`src/rtl/debounce_pkg.sv`:
```
`default_nettype none
// ============================================================================
//  Module      : debounce_pkg
//  Description : Shared definitions for the multi-channel debouncer.
//                - per-channel state encoding (IDLE, PRESS_WAIT, HELD,
//                  REL_WAIT)
//                - default timing constants for a 100 MHz clock
//                - reduced timing constants for simulation
//  Revision    : 1.0 - initial release
// ============================================================================
package debounce_pkg;

    typedef enum logic [1:0] {
        IDLE       = 2'd0,
        PRESS_WAIT = 2'd1,
        HELD       = 2'd2,
        REL_WAIT   = 2'd3
    } db_state_t;

    // 100 MHz defaults: 50 ms filter, 500 ms hold, 100 ms repeat
    localparam int DEF_N_CH          = 4;
    localparam int DEF_STABLE_CYCLES = 5_000_000;
    localparam int DEF_CNT_W         = 23;
    localparam int DEF_HOLD_CYCLES   = 50_000_000;
    localparam int DEF_REPEAT_CYCLES = 10_000_000;

    // Short timings so simulations finish quickly
    localparam int SIM_STABLE_CYCLES = 4;
    localparam int SIM_HOLD_CYCLES   = 16;
    localparam int SIM_REPEAT_CYCLES = 8;

    // True when a CNT_W-bit counter can hold the value n without wrapping
    function automatic bit fits_cnt_w(input int cnt_w, input int n);
        return (64'd1 << cnt_w) > 64'(n);
    endfunction

endpackage : debounce_pkg
`default_nettype wire

```
`src/rtl/debounce_channel.sv`:
```
`default_nettype none
// ============================================================================
//  Module      : debounce_channel
//  Description : One debouncer channel: 2-flop synchroniser, stability
//                filter FSM and counter, registered level and strobes.
//                Optional auto-repeat when MULTI_DEBOUNCER_AUTOREPEAT_EN is
//                defined.
//  Ports       : clk    in  system clock
//                rst    in  synchronous active-high reset
//                button in  raw asynchronous button (1 = pressed)
//                clean  out debounced level
//                rise   out 1-cycle strobe on accepted press / auto-repeat
//                fall   out 1-cycle strobe on accepted release
//  Revision    : 1.0 - initial release
// ============================================================================
module debounce_channel
    import debounce_pkg::*;
#(
    parameter int CNT_W         = DEF_CNT_W,
    parameter int STABLE_CYCLES = DEF_STABLE_CYCLES
`ifdef MULTI_DEBOUNCER_AUTOREPEAT_EN
    ,
    parameter int HOLD_CYCLES   = DEF_HOLD_CYCLES,
    parameter int REPEAT_CYCLES = DEF_REPEAT_CYCLES
`endif
) (
    input  logic clk,
    input  logic rst,
    input  logic button,
    output logic clean,
    output logic rise,
    output logic fall
);

    localparam logic [CNT_W-1:0] STABLE_LAST = CNT_W'(STABLE_CYCLES - 1);

    logic             sync_a;
    logic             sync_b;   // synchronised sample, the only input the FSM sees
    db_state_t        state;
    logic [CNT_W-1:0] cnt;

`ifdef MULTI_DEBOUNCER_AUTOREPEAT_EN
    localparam logic [CNT_W-1:0] HOLD_LAST   = CNT_W'(HOLD_CYCLES - 1);
    localparam logic [CNT_W-1:0] REPEAT_LAST = CNT_W'(REPEAT_CYCLES - 1);

    logic [CNT_W-1:0] rpt_cnt;
    logic             rpt_phase;  // 0: waiting for first repeat, 1: repeating
`endif

    always_ff @(posedge clk) begin
        if (rst) begin
            sync_a    <= 1'b0;
            sync_b    <= 1'b0;
            state     <= IDLE;
            cnt       <= '0;
            clean     <= 1'b0;
            rise      <= 1'b0;
            fall      <= 1'b0;
`ifdef MULTI_DEBOUNCER_AUTOREPEAT_EN
            rpt_cnt   <= '0;
            rpt_phase <= 1'b0;
`endif
        end else begin
            sync_a <= button;
            sync_b <= sync_a;
            rise   <= 1'b0;
            fall   <= 1'b0;

            case (state)
                IDLE: begin
                    // The transition edge itself does not count toward the filter
                    if (sync_b) begin
                        state <= PRESS_WAIT;
                        cnt   <= '0;
                    end
                end

                PRESS_WAIT: begin
                    if (!sync_b) begin
                        state <= IDLE;
                        cnt   <= '0;
                    end else if (cnt == STABLE_LAST) begin
                        state     <= HELD;
                        clean     <= 1'b1;
                        rise      <= 1'b1;
                        cnt       <= '0;
`ifdef MULTI_DEBOUNCER_AUTOREPEAT_EN
                        rpt_cnt   <= '0;
                        rpt_phase <= 1'b0;
`endif
                    end else begin
                        cnt <= cnt + CNT_W'(1);
                    end
                end

                HELD: begin
                    if (!sync_b) begin
                        // Repeat counter is left untouched: a bounce back to
                        // HELD resumes where it stopped
                        state <= REL_WAIT;
                        cnt   <= '0;
                    end
`ifdef MULTI_DEBOUNCER_AUTOREPEAT_EN
                    else if (!rpt_phase) begin
                        if (rpt_cnt == HOLD_LAST) begin
                            rise      <= 1'b1;
                            rpt_cnt   <= '0;
                            rpt_phase <= 1'b1;
                        end else begin
                            rpt_cnt <= rpt_cnt + CNT_W'(1);
                        end
                    end else begin
                        if (rpt_cnt == REPEAT_LAST) begin
                            rise    <= 1'b1;
                            rpt_cnt <= '0;
                        end else begin
                            rpt_cnt <= rpt_cnt + CNT_W'(1);
                        end
                    end
`endif
                end

                REL_WAIT: begin
                    if (sync_b) begin
                        state <= HELD;
                        cnt   <= '0;
                    end else if (cnt == STABLE_LAST) begin
                        state     <= IDLE;
                        clean     <= 1'b0;
                        fall      <= 1'b1;
                        cnt       <= '0;
`ifdef MULTI_DEBOUNCER_AUTOREPEAT_EN
                        rpt_cnt   <= '0;
                        rpt_phase <= 1'b0;
`endif
                    end else begin
                        cnt <= cnt + CNT_W'(1);
                    end
                end

                default: begin
                    state <= IDLE;
                    cnt   <= '0;
                end
            endcase
        end
    end

endmodule : debounce_channel
`default_nettype wire

```
`src/rtl/multi_debouncer.sv`:
```
`default_nettype none
// ============================================================================
//  Module      : multi_debouncer
//  Description : N-channel push-button debouncer. Each channel is an
//                independent debounce_channel producing a clean level and
//                single-cycle press/release strobes.
//                Optional feature macro: MULTI_DEBOUNCER_AUTOREPEAT_EN
//                (auto-repeat rise strobes while a button stays held). When
//                enabling it with the 100 MHz defaults, raise CNT_W so that
//                HOLD_CYCLES and REPEAT_CYCLES fit (e.g. CNT_W = 26).
//  Ports       : clk    in  system clock
//                rst    in  synchronous active-high reset
//                button in  [N_CH] raw asynchronous buttons (1 = pressed)
//                clean  out [N_CH] debounced levels
//                rise   out [N_CH] press / auto-repeat strobes
//                fall   out [N_CH] release strobes
//  Revision    : 1.0 - initial release
// ============================================================================
module multi_debouncer
    import debounce_pkg::*;
#(
    parameter int N_CH          = DEF_N_CH,
    parameter int STABLE_CYCLES = DEF_STABLE_CYCLES,
    parameter int CNT_W         = DEF_CNT_W,
    parameter int HOLD_CYCLES   = DEF_HOLD_CYCLES,
    parameter int REPEAT_CYCLES = DEF_REPEAT_CYCLES
) (
    input  logic            clk,
    input  logic            rst,
    input  logic [N_CH-1:0] button,
    output logic [N_CH-1:0] clean,
    output logic [N_CH-1:0] rise,
    output logic [N_CH-1:0] fall
);

    // Elaboration-time sanity checks on the timing parameters
    if (STABLE_CYCLES < 1 || HOLD_CYCLES < 1 || REPEAT_CYCLES < 1) begin : g_bad_timing
        $error("multi_debouncer: timing parameters must be at least 1");
    end

    if (!fits_cnt_w(CNT_W, STABLE_CYCLES)) begin : g_bad_cnt_w_stable
        $error("multi_debouncer: CNT_W too small for STABLE_CYCLES");
    end

`ifdef MULTI_DEBOUNCER_AUTOREPEAT_EN
    if (!fits_cnt_w(CNT_W, HOLD_CYCLES) || !fits_cnt_w(CNT_W, REPEAT_CYCLES)) begin : g_bad_cnt_w_repeat
        $error("multi_debouncer: CNT_W too small for HOLD_CYCLES/REPEAT_CYCLES");
    end
`endif

    for (genvar ch = 0; ch < N_CH; ch++) begin : g_ch
        debounce_channel #(
            .CNT_W         (CNT_W),
            .STABLE_CYCLES (STABLE_CYCLES)
`ifdef MULTI_DEBOUNCER_AUTOREPEAT_EN
            ,
            .HOLD_CYCLES   (HOLD_CYCLES),
            .REPEAT_CYCLES (REPEAT_CYCLES)
`endif
        ) u_channel (
            .clk    (clk),
            .rst    (rst),
            .button (button[ch]),
            .clean  (clean[ch]),
            .rise   (rise[ch]),
            .fall   (fall[ch])
        );
    end

endmodule : multi_debouncer
`default_nettype wire

```
`config.mk`:
```
export PLATFORM = ihp-sg13g2
export DESIGN_NAME = multi_debouncer
export DESIGN_NICKNAME = d
export VERILOG_FILES = /design/src/rtl/debounce_pkg.sv /design/src/rtl/debounce_channel.sv /design/src/rtl/multi_debouncer.sv
export SDC_FILE = /design/constraint.sdc
export NUM_CORES = 1
export LEC_CHECK = 0
export ABC_AREA = 1
export BUFFER_PORTS_ARGS = -buffer_cell sg13g2_buf_1
export CORE_MARGIN = 20
export CORE_UTILIZATION = 35
export CTS_CLUSTER_DIAMETER = 50
export DETAILED_ROUTE_END_ITERATION = 12
export PLACE_DENSITY = 0.58
export SETUP_SLACK_MARGIN = 0.5
export SYNTH_ARGS = -nofsm -noshare
export SYNTH_HDL_FRONTEND = slang
export SYNTH_SLANG_ARGS = --single-unit
```
`constraint.sdc`:
```
create_clock -name clk -period 5 [get_ports clk]
set_clock_uncertainty 0.1 [all_clocks]
set_input_delay 0.75 -clock clk [delete_from_list [all_inputs] [get_ports clk]]
set_output_delay 0.75 -clock clk [all_outputs]
set_load 0.02 [all_outputs]
```
* After elaboration in Yosys (flattened, before gate mapping) *
Index checks and enable logic that the tools add are counted.

word-level totals
  flip-flop bits (word level) = 120
  input port bits = 6
  word-level logic and storage cells = 196

cells by class
  add/subtract/negate cells = 4
  equal/unequal tests = 48
  muxes and demuxes = 76
  bitwise logic cells = 12
  reductions and logical operators = 28

operators by type and width
  operator                 number
  $mux W23                 20
  $pmux W23 S4             4
  $add A23 B1 Y23 const B  4
  $eq A23 B23 Y1 const B   4
  $mux W2                  24
  $ne A2 B1 Y1 const B     16
  $pmux W2 S4              4
  $reduce_or A3 Y1         8
  $mux W1                  20
  $reduce_and A5 Y1        4
  $eq A2 B2 Y1 const B     8
  $ne A2 B2 Y1 const B     8
  $reduce_and A4 Y1        4
  $ne A3 B1 Y1 const B     4
  $ne A3 B3 Y1 const B     4
  $not A1 Y1               12
  $eq A2 B1 Y1 const B     4
  $logic_not A2 Y1         4
  $pmux W1 S2              4
  $reduce_and A2 Y1        4
  $reduce_bool A2 Y1       4

* Logic depth before layout (Yosys ltp) *
Gate-level depths: netlist (run 1).

  word-level depth = 4
  depth in mapped cells = 17
  mapped depth without buffers = 16

* By module *
Synthesis (run 1) repeated with hierarchy kept, for this count alone.

second synthesis, totals
  cell total of the unflattened synthesis = 757
  area total of the unflattened synthesis = 11,239.9 um^2

by module, submodules not included
  module                                     instances  cells an instance  area each (um^2)  seq. area each (um^2)
  debounce_channel at g_ch[0].u_channel ...  2          187                2,803.2           1,469.7
  debounce_channel at g_ch[2].u_channel      1          194                2,826.8           1,469.7
  debounce_channel at g_ch[3].u_channel      1          189                2,806.8           1,469.7

* Worst setup path before layout (run 1) *
No wires, ideal clock.

  kind = register to register
  start point = reg g_ch[0].u_channel.cnt[0]
  end point = reg g_ch[0].u_channel.cnt[19]
  data arrival time = 1,622 ps
  data required time = 4,777 ps
  slack = 3,155 ps
  stages on the path, launching flop included = 18
  path buffers = 1
  period minus slack after synthesis = 1,845 ps
  path through = dfrbpq_1 nand2_1 nor2b_2 nand2_1 nor2_2 nand2_2 nor4_2 nand2_2 nor2_2 nand3_1 nor3_2 and2_1 buf_2 nand2_1 nor2_2 nand2_1 o21ai_1 a21oi_1

on the way
  cells in the longest elaborated chain, start to end = 4
  elaborated cells on any way between the ends = 6
  classes of those cells = add/sub (1); eq/ne (1); mux (4)

ends and longest elaborated chain
  element                                                   line                                             text
  start, declared                                           debounce_channel.sv:40                           logic [CNT_W-1:0] cnt;
  start signal, assigned                                    debounce_channel.sv:92                           cnt <= cnt + CNT_W'(1);
  start signal, assigned                                    debounce_channel.sv:137                          cnt <= cnt + CNT_W'(1);
  $add A23 B1 Y23 / $eq A23 B23 Y1 (equally long branches)  -
  $mux W23 *                                                debounce_channel.sv:82, debounce_channel.sv:127
  $mux W23 (on tied branches)                               debounce_channel.sv:124, debounce_channel.sv:79
  $pmux W23 S4 *                                            debounce_channel.sv:69                           case (state)

Every way passes the cells marked *; elsewhere a longest branch is shown, timed or not.
A chain may end at the register's enable or synchronous reset.

* Final worst setup path (run 1) *
  start point = reg g_ch[0].u_channel.cnt[0]
  end point = reg g_ch[0].u_channel.cnt[22]

Same word-level chain as after synthesis.

==> results of run 1 <==
-- path summary, 6_finish.rpt --
| path | start | endpoint | slack, ps | cells after the start |
|---|---|---|---|---|
| setup / recovery | g_ch[0].u_channel.cnt[0] | g_ch[0].u_channel.cnt[22] | 2880 | 15 |
| hold / removal | g_ch[2].u_channel.sync_a | g_ch[2].u_channel.sync_b | 160 | 1 |
| setup reg to reg | g_ch[0].u_channel.cnt[0] | g_ch[0].u_channel.cnt[22] | 2880 | 15 |
| hold reg to reg | g_ch[2].u_channel.sync_a | g_ch[2].u_channel.sync_b | 160 | 1 |
-- routing by layer --
metal	part of all wire	routed length (um)	vias to the layer above	GRT usage
Metal5	0	0	-	0
Metal3	0.46	8070	39	0.0860
Metal4	0.0096	170	0	0
Metal2	0.53	9430	2227	0.125
Metal1	-	-	2833	-
-- report_power, final --
group	switching [mW]	internal, mW	total [mW]
combinational	0.0972	0.0273	0.125
clock	0.378	0.951	1.33
sequential	0.00589	1.32	1.33
total	0.481	2.30	2.78
-- registers in the layout (all words and copies together), names as in the netlist --
| register | count |
|---|---|
| g_ch.u_channel.fall | 4 |
| g_ch.u_channel.cnt | 92 |
| g_ch.u_channel.sync_a | 4 |
| g_ch.u_channel.clean | 4 |
| g_ch.u_channel.sync_b | 4 |
| g_ch.u_channel.state | 8 |
| g_ch.u_channel.rise | 4 |
-- cell type report --
type | instances | area share
Clock buffer | 49 | 0.110
Clock inverter | 8 | 0.00319
Inverter | 111 | 0.0443
Multi-Input combinational cell | 479 | 0.324
Sequential cell | 120 | 0.431
Tie cell | 120 | 0.0639
Timing Repair Buffer | 43 | 0.0229
-- kinds of logic after synthesis --
family          Yosys count  synth area share
other cells               1          0.000649
flops                   120             0.525
xor+xnor                  7           0.00908
buf+inv                 149            0.0788
simple gates            315             0.252
compound gates          157             0.135
-- per-stage QoR --
step | instance area (um2) | utilization
after floorplan | 12100 | -
after global placement | 12100 | 0.389
after detailed placement | 12100 | 0.389
after CTS | 13600 | 0.439
after global routing | 13600 | 0.439
final | 13600 | 0.439
-- cells in the final DEF, fill, tap and decap left out --
master and instances:
inv_1 119, nand2b_1 10, buf_1 43, nor2b_2 1, nor4_2 1, a221oi_1 11
and2_1 5, buf_8 33, tiehi 120, xnor2_1 7, nor2b_1 12, nor2_2 4
dfrbpq_1 120, a21oi_1 87, nand3_1 36, nor3_1 34, a22oi_1 9, o21ai_1 49
nand2_2 7, nand3b_1 7, nor3_2 11, a21oi_2 1, buf_16 16, nand2_1 79
nand4_1 19, nor4_1 15, nor2_1 68, and3_1 6
==> run_results.csv, run 1 <==
group,metric,value,unit
global_route,grtUsageTotal,0.0518,
placement,io_buffers,17,
timing,period_needed,2120,ps
worst_setup_path,critPathMaxStageDelay,200,ps
worst_setup_path,start_kind,"flip-flop",
clock_network,cts.clk_slew.worst_paths,20,ps
cells_and_area,drive_gt1_frac,0.0796,
routing,drt_first_pass_iters,4,
placement,dp.cells,873,
global_route,grt_pass1_vias,5063,
timing,fin_crit_sh,0.423,
floorplan,fp.dieW,219,um
floorplan,initial_core_util,0.360,
placement,pre_cts_ws,2890,ps
routing,routedWlPerCell,19.0,um
cells_and_area,nFillCells,1917,
cells_and_area,multi_input_area,0.00442,mm2
cells_and_area,regArea,0.00588,mm2
worst_setup_path,cp_data_arrival_time,2250,ps
floorplan,tapCellCount,0,
worst_setup_path,critPathMaxFanout,5,
routing,drtAntennaViolNets,0,
cells_and_area,nets,930,
clock_network,clock_latency,370,ps
cells_and_area,fin_cells,930,
logic_synthesis,synth_cell_types,27,
timing,setup_violations,0,
floorplan,core_area,0.0310,mm2
worst_setup_path,end_kind,"flip-flop",
clock_network,root_buffer,"buf_8",
pwr,power.density,204,mW/mm2
routing,drc,0,
pwr,vdd_drop_max,5.40,mV
worst_setup_path,path_class,"reg2reg",
outcome,violations,"fanout limit",
global_route,grt_max_degree,17,
timing,rsz0062_at_grt,"false",
logic_synthesis,netlist_top_cells_count,"dfrbpq_1 (120), inv_1 (111), a21oi_1 (87)",
pwr,power,2.78,mW
pwr,leakage,1140,nW
timing,fmax,473,MHz
routing,drtIter0Drc,198,
clock_network,cts_hold_buf,0,
outcome,outcome,"complete, but fails checks",
timing,fin_ws,2880,ps
worst_setup_path,critPathSlowestCell,"dfrbpq_1",
logic_synthesis,syn_inst,749,
placement,gp_congestion,0.464,
worst_setup_path,crit_family,"simple AND/OR/NAND/NOR gates",
worst_setup_path,path_cells,"nand2_1, nor2b_2, nand2_1, nor2_2, nand2_2, nor4_2, nand2_2, nor2_2, nand3_1, nor3_2, and2_1, nand4_1, inv_1, nand3_1, a21oi_1",
logic_synthesis,netlist_area,0.0112,mm2
logic_synthesis,synth.most_common_cell,"dfrbpq_1",
clock_network,ctsResizeCount,0,
routing,vias,5099,
timing,fanout_violations,1,
global_route,overflow,0,
timing,finalHoldViolations,0,
logic_synthesis,yosysSeqAreaShare,0.525,
logic_synthesis,synth_seq_cells,120,
timing,slew_headroom,0.840,
floorplan,rows,46,
clock_network,postCtsSetupRepairBufs,0,
timing,tns,0,ps
cells_and_area,syn_to_final_growth,21.9,%
logic_synthesis,synth_area_leaders,"dfrbpq_1 (53%), a21oi_1 (7.1%), inv_1 (5.4%)",
global_route,antenna_found_initial,0,
clock_network,cts_buffers,49,
clock_network,cts_tree,"done",
hold_path,hold_path.class,"reg2reg",
timing,worst_pin_slew,402,ps
logic_synthesis,synth_top_flop_cell,"dfrbpq_1",
logic_synthesis,yosysTopAreaCell,"dfrbpq_1",
worst_setup_path,worst-path-buf-inv,1,
global_route,grt_pass1_wl,29.4,mm
floorplan,pin_count,18,
cells_and_area,antenna_cells,0,
routing,totalWireLength,17.7,mm
flow_run,max-cap-violations,0,
routing,viasPerCell,5.48,
logic_synthesis,synth_area_per_cell,14.9,um2
clock_network,clock_path_buffers,3,
floorplan,die_h,219,um
timing,fin_hold_ws,157,ps
worst_setup_path,worstPathRequired,5130,ps
clock_network,cts_max_level,5,
logic_synthesis,yosys.area.top_type_share,0.525,
floorplan,die-area,0.0479,mm2
timing,drv_slew,0,
logic_synthesis,ys_warn_count,1,
placement,place_hpwl,12.5,mm
clock_network,clock-sinks,120,
Note: power is estimated with default switching activity, not from simulation.
==> run 2: changes to the inputs <==
==> constraint.sdc (replaced) <==
create_clock -name clk -period 2.1 [get_ports clk]
set_clock_uncertainty 0.1 [all_clocks]
set_input_delay 0.315 -clock clk [delete_from_list [all_inputs] [get_ports clk]]
set_output_delay 0.315 -clock clk [all_outputs]
set_load 0.02 [all_outputs]
==> run 2 against run 1 <==
Effect of this change:
- the flow still finishes with violations (fanout limit)
- via count up 21%
- setup slack worse by 2800 ps
- first-iteration DRC count up 42%
- largest power group is now clock
- design area up 15%
- die area unchanged
==> run_results.csv, run 2 (synthesis results as in run 1) <==
group,metric,value,unit
outcome,outcome,"complete, but fails checks",
outcome,violations,"fanout limit",
timing,fin_crit_sh,0.940,
worst_setup_path,critPathMaxFanout,2,
cells_and_area,regMostFlops,"g_ch.u_channel.cnt",
hold_path,hold_path.class,"reg2reg",
hold_path,min_from,"g_ch[0].u_channel.sync_a",
clock_network,clock-sinks,120,
floorplan,rows,46,
cells_and_area,multi_input_area,0.00470,mm2
pwr,p_clk_frac,0.474,
cells_and_area,stdcell_area,0.0157,mm2
cells_and_area,final_cell_mix,"buf_1 (224), tiehi (120), dfrbpq_1 (109), inv_1 (107), a21oi_1 (74)",
worst_setup_path,end_kind,"flip-flop",
hold_path,hold_depth,1,
pwr,power.density,425,mW/mm2
cells_and_area,reg.largest.list,"g_ch.u_channel.cnt (92), g_ch.u_channel.state (8)",
routing,drc,0,
placement,dp.cells,889,
placement,place_hpwl,13.0,mm
worst_setup_path,worstPathRequired,2240,ps
pwr,switching_power,1.18,mW
pwr,leakage,1040,nW
cells_and_area,layout_commonest_cell,"buf_1",
timing,tns,0,ps
clock_network,clock_latency,370,ps
clock_network,clock_path_buffers,3,
pwr,vdd_drop_max,9.16,mV
pwr,p_int,5.50,mW
worst_setup_path,start_kind,"flip-flop",
cells_and_area,fin_cells,1151,
cells_and_area,nFillCells,1805,
cells_and_area,largest_reg_flops,92,
global_route,grt_max_degree,17,
routing,totalWireLength,22.2,mm
worst_setup_path,path_cells,"nand2_2, nor2b_2, nand2_2, buf_1, buf_1, buf_1, buf_1, buf_1, buf_2, buf_2, buf_1, buf_1, buf_1, buf_1, buf_2, buf_1, buf_2, buf_1, buf_1, a21oi_2, a22oi_1, nor2_1",
global_route,grt_pass1_vias,5960,
pwr,p_sw_frac,0.176,
timing,setup_violations,0,
timing,rsz0062_at_grt,"true",
floorplan,initial_core_util,0.360,
placement,gp_congestion,0.471,
worst_setup_path,r2r_end,"g_ch[0].u_channel.cnt[4]",
timing,fanout_violations,1,
hold_path,min_to,"g_ch[0].u_channel.sync_b",
floorplan,core_area,0.0310,mm2
cells_and_area,antenna_cells,0,
worst_setup_path,cp_data_arrival_time,2110,ps
worst_setup_path,path_common_cell,"buf_1",
clock_network,root_buffer,"buf_8",
clock_network,cts_max_level,5,
global_route,grt_pass1_wl,35.1,mm
cells_and_area,regArea,0.00590,mm2
routing,drtAntennaViolNets,0,
timing,slew_headroom,0.894,
cells_and_area,syn_to_final_growth,40.5,%
clock_network,cts_buffers,49,
worst_setup_path,crit-reg2reg-launch,"g_ch[0].u_channel.cnt[0]",
flow_run,max-cap-violations,0,
timing,fmax,507,MHz
worst_setup_path,crit_family,"buffers and inverters",
floorplan,die_h,219,um
timing,worst_pin_slew,266,ps
floorplan,pin_count,18,
routing,vias,6182,
placement,dpl-instance-area,0.0123,mm2
floorplan,tapCellCount,0,
worst_setup_path,critPathMaxStageDelay,180,ps
pwr,power_frac_comb,0.053,
worst_setup_path,critPathSlowestCell,"dfrbpq_2",
global_route,overflow,0,
worst_setup_path,worst-path-buf-inv,16,
cells_and_area,nets,1150,
routing,drt_first_pass_iters,4,
worst_setup_path,path_class,"reg2reg",
pwr,p_seq_frac,0.473,
timing,finalHoldViolations,0,
routing,routedWlPerCell,19.3,um
clock_network,cts_tree,"done",
global_route,grtUsageTotal,0.0612,
floorplan,die-area,0.0479,mm2
timing,drv_slew,0,
worst_setup_path,rr_worst_depth,22,
worst_setup_path,reg2reg_setup_slack,130,ps
timing,fin_hold_ws,157,ps
routing,drtIter0Drc,282,
floorplan,fp.dieW,219,um
global_route,antenna_found_initial,0,
cells_and_area,drive_gt1_frac,0.162,
routing,viasPerCell,5.37,
clock_network,cts.clk_slew.worst_paths,20,ps
timing,period_needed,1970,ps
placement,io_buffers,17,
[run 2: cell types whose count changed in the layout (fill, tap and decap cells not counted), moves of 12 or more]
cell     before  now
a21oi_1      87   74
a21oi_2       1   14
buf_1        43  224
buf_2         0   32
inv_1       119  107
nor2_1       68   50
nor2_2        4   22
[run 2: layout make-up]
cell class | count | area share
clock buffer | 50 | 0.0961
clock inverter | 8 | 0.00277
inverter | 111 | 0.0407
multi-input combinational | 479 | 0.299
sequential | 120 | 0.375
tie | 120 | 0.0554
timing repair buffer | 263 | 0.131
[run 2: worst register-to-register path, stage by stage (launching register included)]
cell	delay [ps]
dfrbpq_2	180
nand2_2	60
nor2b_2	80
nand2_2	90
buf_1	90
buf_1	70
buf_1	70
buf_1	60
buf_1	70
buf_2	70
buf_2	70
buf_1	60
buf_1	60
buf_1	60
buf_1	70
buf_2	70
buf_1	60
buf_2	70
buf_1	70
buf_1	70
a21oi_2	60
a22oi_1	90
nor2_1	70
[run 2: layer usage]
layer	vias to the layer above	track usage	share of wire	wire (um)
Metal1	3288	-	-	-
Metal4	0	0.00157	0.044	976
Metal5	-	0	0	0
Metal3	186	0.0938	0.41	9110
Metal2	2708	0.156	0.55	12100
[run 2: power by group through the flow]
stage	Sequential (mW)	Combinational (mW)	Clock (mW)
after floorplan	3.18	0.208	0
after global placement	3.18	0.310	0
after detailed placement	3.18	0.311	0
after CTS	3.16	0.329	3.21
after global routing	3.16	0.397	3.34
final	3.16	0.353	3.17
[run 2: how the worst max path moves through the flow]
stage                             startpoint                   endpoint  slack, ps  depth (start not counted)
finish              g_ch[0].u_channel.cnt[0]   g_ch[0].u_channel.cnt[4]        130                         22
global route        g_ch[0].u_channel.cnt[1]   g_ch[0].u_channel.cnt[2]         40                         23
CTS                 g_ch[2].u_channel.cnt[1]  g_ch[2].u_channel.cnt[19]        250                         14
detailed placement  g_ch[3].u_channel.cnt[1]  g_ch[3].u_channel.cnt[22]         80                         13
global placement    g_ch[3].u_channel.cnt[0]  g_ch[3].u_channel.cnt[22]        150                         13
floorplan           g_ch[1].u_channel.cnt[0]  g_ch[1].u_channel.cnt[22]        310                         12
[run 2: stage by stage]
stage                     setup WS, ps   util  total power, mW
after global placement             147  0.395             3.49
after floorplan                    306      -             3.39
after detailed placement          82.1  0.395             3.49
final                              126  0.506             6.68
after global routing              36.5  0.506             6.90
after CTS                          251  0.489             6.70
[run 2: repair_timing]
action | 4_1_cts | 5_1_grt
setup endpoints to repair | 36 | 72
endpoints found under the hold margin | 4 | 0
setup buffers | 161 | 39
pin swaps | 46 | 58
hold buffers | 4 | 0
resized for setup | 25 | 71
==> run 3: changes to the inputs <==
--- a/config.mk
+++ b/config.mk
@@ -7,7 +7,7 @@
 export LEC_CHECK = 0
 export ABC_AREA = 1
 export BUFFER_PORTS_ARGS = -buffer_cell sg13g2_buf_1
-export CORE_MARGIN = 20
+export CORE_MARGIN = 25
 export CORE_UTILIZATION = 35
 export CTS_CLUSTER_DIAMETER = 50
 export DETAILED_ROUTE_END_ITERATION = 12
==> run 3 against run 2 <==
Effect of this change:
- the run ends with fanout limit, setup timing unresolved
- hold slack worse by 0.86 ps
- sequential cell count unchanged
- global-route usage is 0.57 points lower
- cell count increased by 0.43%
- routed wire length up 0.67%
- utilization increased by 0.70 points
==> run_results.csv, run 3 (synthesis results as in run 1) <==
group,metric,value,unit
hold_path,min_to,"g_ch[0].u_channel.sync_b",
global_route,grt_pass1_wl,34.4,mm
routing,viasPerCell,5.29,
cells_and_area,fin_cells,1156,
worst_setup_path,path_class,"reg2reg",
outcome,violations,"fanout limit, setup timing",
worst_setup_path,start_kind,"flip-flop",
clock_network,clock_path_buffers,3,
timing,finalHoldViolations,0,
cells_and_area,antenna_cells,0,
hold_path,min_from,"g_ch[0].u_channel.sync_a",
worst_setup_path,critPathMaxFanout,3,
routing,drtIter0Drc,256,
placement,dp.cells,890,
worst_setup_path,r2r_end,"g_ch[2].u_channel.cnt[4]",
routing,routed-wl-metal4,1.16,mm
placement,dpl-instance-area,0.0123,mm2
pwr,vdd_drop_max,9.65,mV
clock_network,cts_tree,"done",
routing,drc,0,
timing,setup_violations,1,
timing,fanout_violations,1,
cells_and_area,stdcell_area,0.0159,mm2
clock_network,root_buffer,"buf_8",
worst_setup_path,critPathMaxStageDelay,190,ps
floorplan,initial_core_util,0.361,
placement,place_hpwl,12.7,mm
worst_setup_path,worstPathRequired,2250,ps
placement,io_buffers,17,
timing,worst_pin_slew,249,ps
cells_and_area,layout_commonest_cell,"buf_1",
global_route,grtUsageTotal,0.0555,
global_route,grt_pass1_vias,5885,
routing,vias,6114,
global_route,overflow,0,
timing,fmax,468,MHz
cells_and_area,final_cell_mix,"buf_1 (198), tiehi (120), dfrbpq_1 (109), inv_1 (104), a21oi_1 (71)",
hold_path,hold_depth,1,
placement,gp_congestion,0.469,
global_route,grt_max_degree,17,
routing,route.metal3.wl,9.02,mm
floorplan,core_area,0.0310,mm2
worst_setup_path,reg2reg_setup_slack,-40,ps
worst_setup_path,end_kind,"flip-flop",
worst_setup_path,path_cells,"nand2_2, nor3_2, buf_2, buf_2, buf_2, buf_1, buf_1, buf_1, buf_1, buf_1, buf_1, buf_1, buf_1, buf_1, buf_1, buf_2, buf_2, buf_2, buf_2, buf_2, buf_1, buf_2, o21ai_1, nor2_1",
timing,fin_ws,-39.0,ps
routing,totalWireLength,22.4,mm
clock_network,cts_max_level,5,
floorplan,die_h,229,um
timing,slew_headroom,0.901,
worst_setup_path,path_common_cell,"buf_1",
floorplan,tapCellCount,0,
cells_and_area,drive_gt1_frac,0.198,
timing,fin_hold_ws,156,ps
cells_and_area,syn_to_final_growth,42.0,%
timing,drv_slew,0,
cells_and_area,nets,1154,
routing,drtAntennaViolNets,0,
pwr,power.density,421,mW/mm2
timing,period_needed,2140,ps
worst_setup_path,critPathSlowestCell,"dfrbpq_2",
cells_and_area,final_util,0.513,
worst_setup_path,crit-reg2reg-launch,"g_ch[2].u_channel.cnt[1]",
routing,routedWlPerCell,19.3,um
placement,pre_cts_ws,143,ps
cells_and_area,reg.largest.list,"g_ch.u_channel.cnt (92), g_ch.u_channel.state (8)",
cells_and_area,regMostFlops,"g_ch.u_channel.cnt",
floorplan,rows,46,
clock_network,cts.clk_slew.worst_paths,30,ps
routing,wl_metal2,12.2,mm
worst_setup_path,cp_data_arrival_time,2290,ps
pwr,leakage,1030,nW
cells_and_area,largest_reg_flops,92,
floorplan,pin_count,18,
floorplan,die-area,0.0524,mm2
clock_network,clock-sinks,120,
clock_network,cts_buffers,49,
routing,drt_first_pass_iters,4,
timing,rsz0062_at_grt,"true",
flow_run,max-cap-violations,0,
floorplan,fp.dieW,229,um
clock_network,clock_latency,370,ps
outcome,outcome,"complete, but fails checks",
hold_path,hold_path.class,"reg2reg",
worst_setup_path,rr_worst_depth,24,
global_route,antenna_found_initial,0,
timing,fin_crit_sh,1.02,
## run 3: cell count changes in the layout (fill, tap and decap cells not counted), sizes merged
cell	previous run	this run
buf	309	314
## run 3: final cells by class
cell class	instances	area [um2]
repair buffers	267	2200
tie cells	120	871
clock buffers	51	1520
flip-flops and latches	120	5900
inverters	111	635
fillers	1772	15100
clock inverters	8	43.5
multi-input cells	479	4730
## run 3: repair_timing
action / in CTS / in global routing
gates resized for setup: 27 / 115
setup endpoints to repair: 40 / 73
pin swaps: 37 / 60
setup buffers: 172 / 31
hold buffers: 3 / 1
hold endpoints to repair: 3 / 1
## run 3: power by group
group          total (mW)  internal (mW)  switching (mW)
Combinational       0.355         0.0911           0.264
Sequential           3.16           3.14          0.0132
Clock                3.18           2.28           0.905
Total                6.69           5.51            1.18
## run 3: layer usage
layer / track usage / vias up / part of all wire
Metal5: 0 / - / 0
Metal4: 0.00447 / 0 / 0.052
Metal3: 0.0866 / 179 / 0.40
Metal2: 0.137 / 2649 / 0.54
Metal1: - / 3286 / -
## run 3: worst max-delay path by stage
stage | from | endpoint | slack (ps) | depth (start not counted)
6_report | g_ch[2].u_channel.cnt[1] | g_ch[2].u_channel.cnt[4] | -40 | 24
2_1_floorplan | g_ch[1].u_channel.cnt[0] | g_ch[1].u_channel.cnt[22] | 310 | 12
5_1_grt | g_ch[2].u_channel.cnt[1] | g_ch[2].u_channel.cnt[4] | -120 | 24
3_3_place_gp | g_ch[2].u_channel.cnt[0] | g_ch[2].u_channel.cnt[22] | 180 | 11
4_1_cts | g_ch[2].u_channel.cnt[0] | g_ch[2].u_channel.cnt[22] | 280 | 11
3_5_place_dp | g_ch[2].u_channel.cnt[0] | g_ch[2].u_channel.cnt[22] | 140 | 11
## run 3: stage by stage
step | setup TNS [ps] | power [mW]
after global routing | -456 | 6.91
final | -39.0 | 6.69
after CTS | 0 | 6.69
after floorplan | 0 | 3.39
after global placement | 0 | 3.48
after detailed placement | 0 | 3.48
## run 3: worst max-delay path: cells and delay by family (launching register included)
kind	cells	cell delay (ps)
AOI/OAI and AO/OA	1	70
and+or+nand+nor	3	260
buffers and inverters	20	1410
DFF	1	190
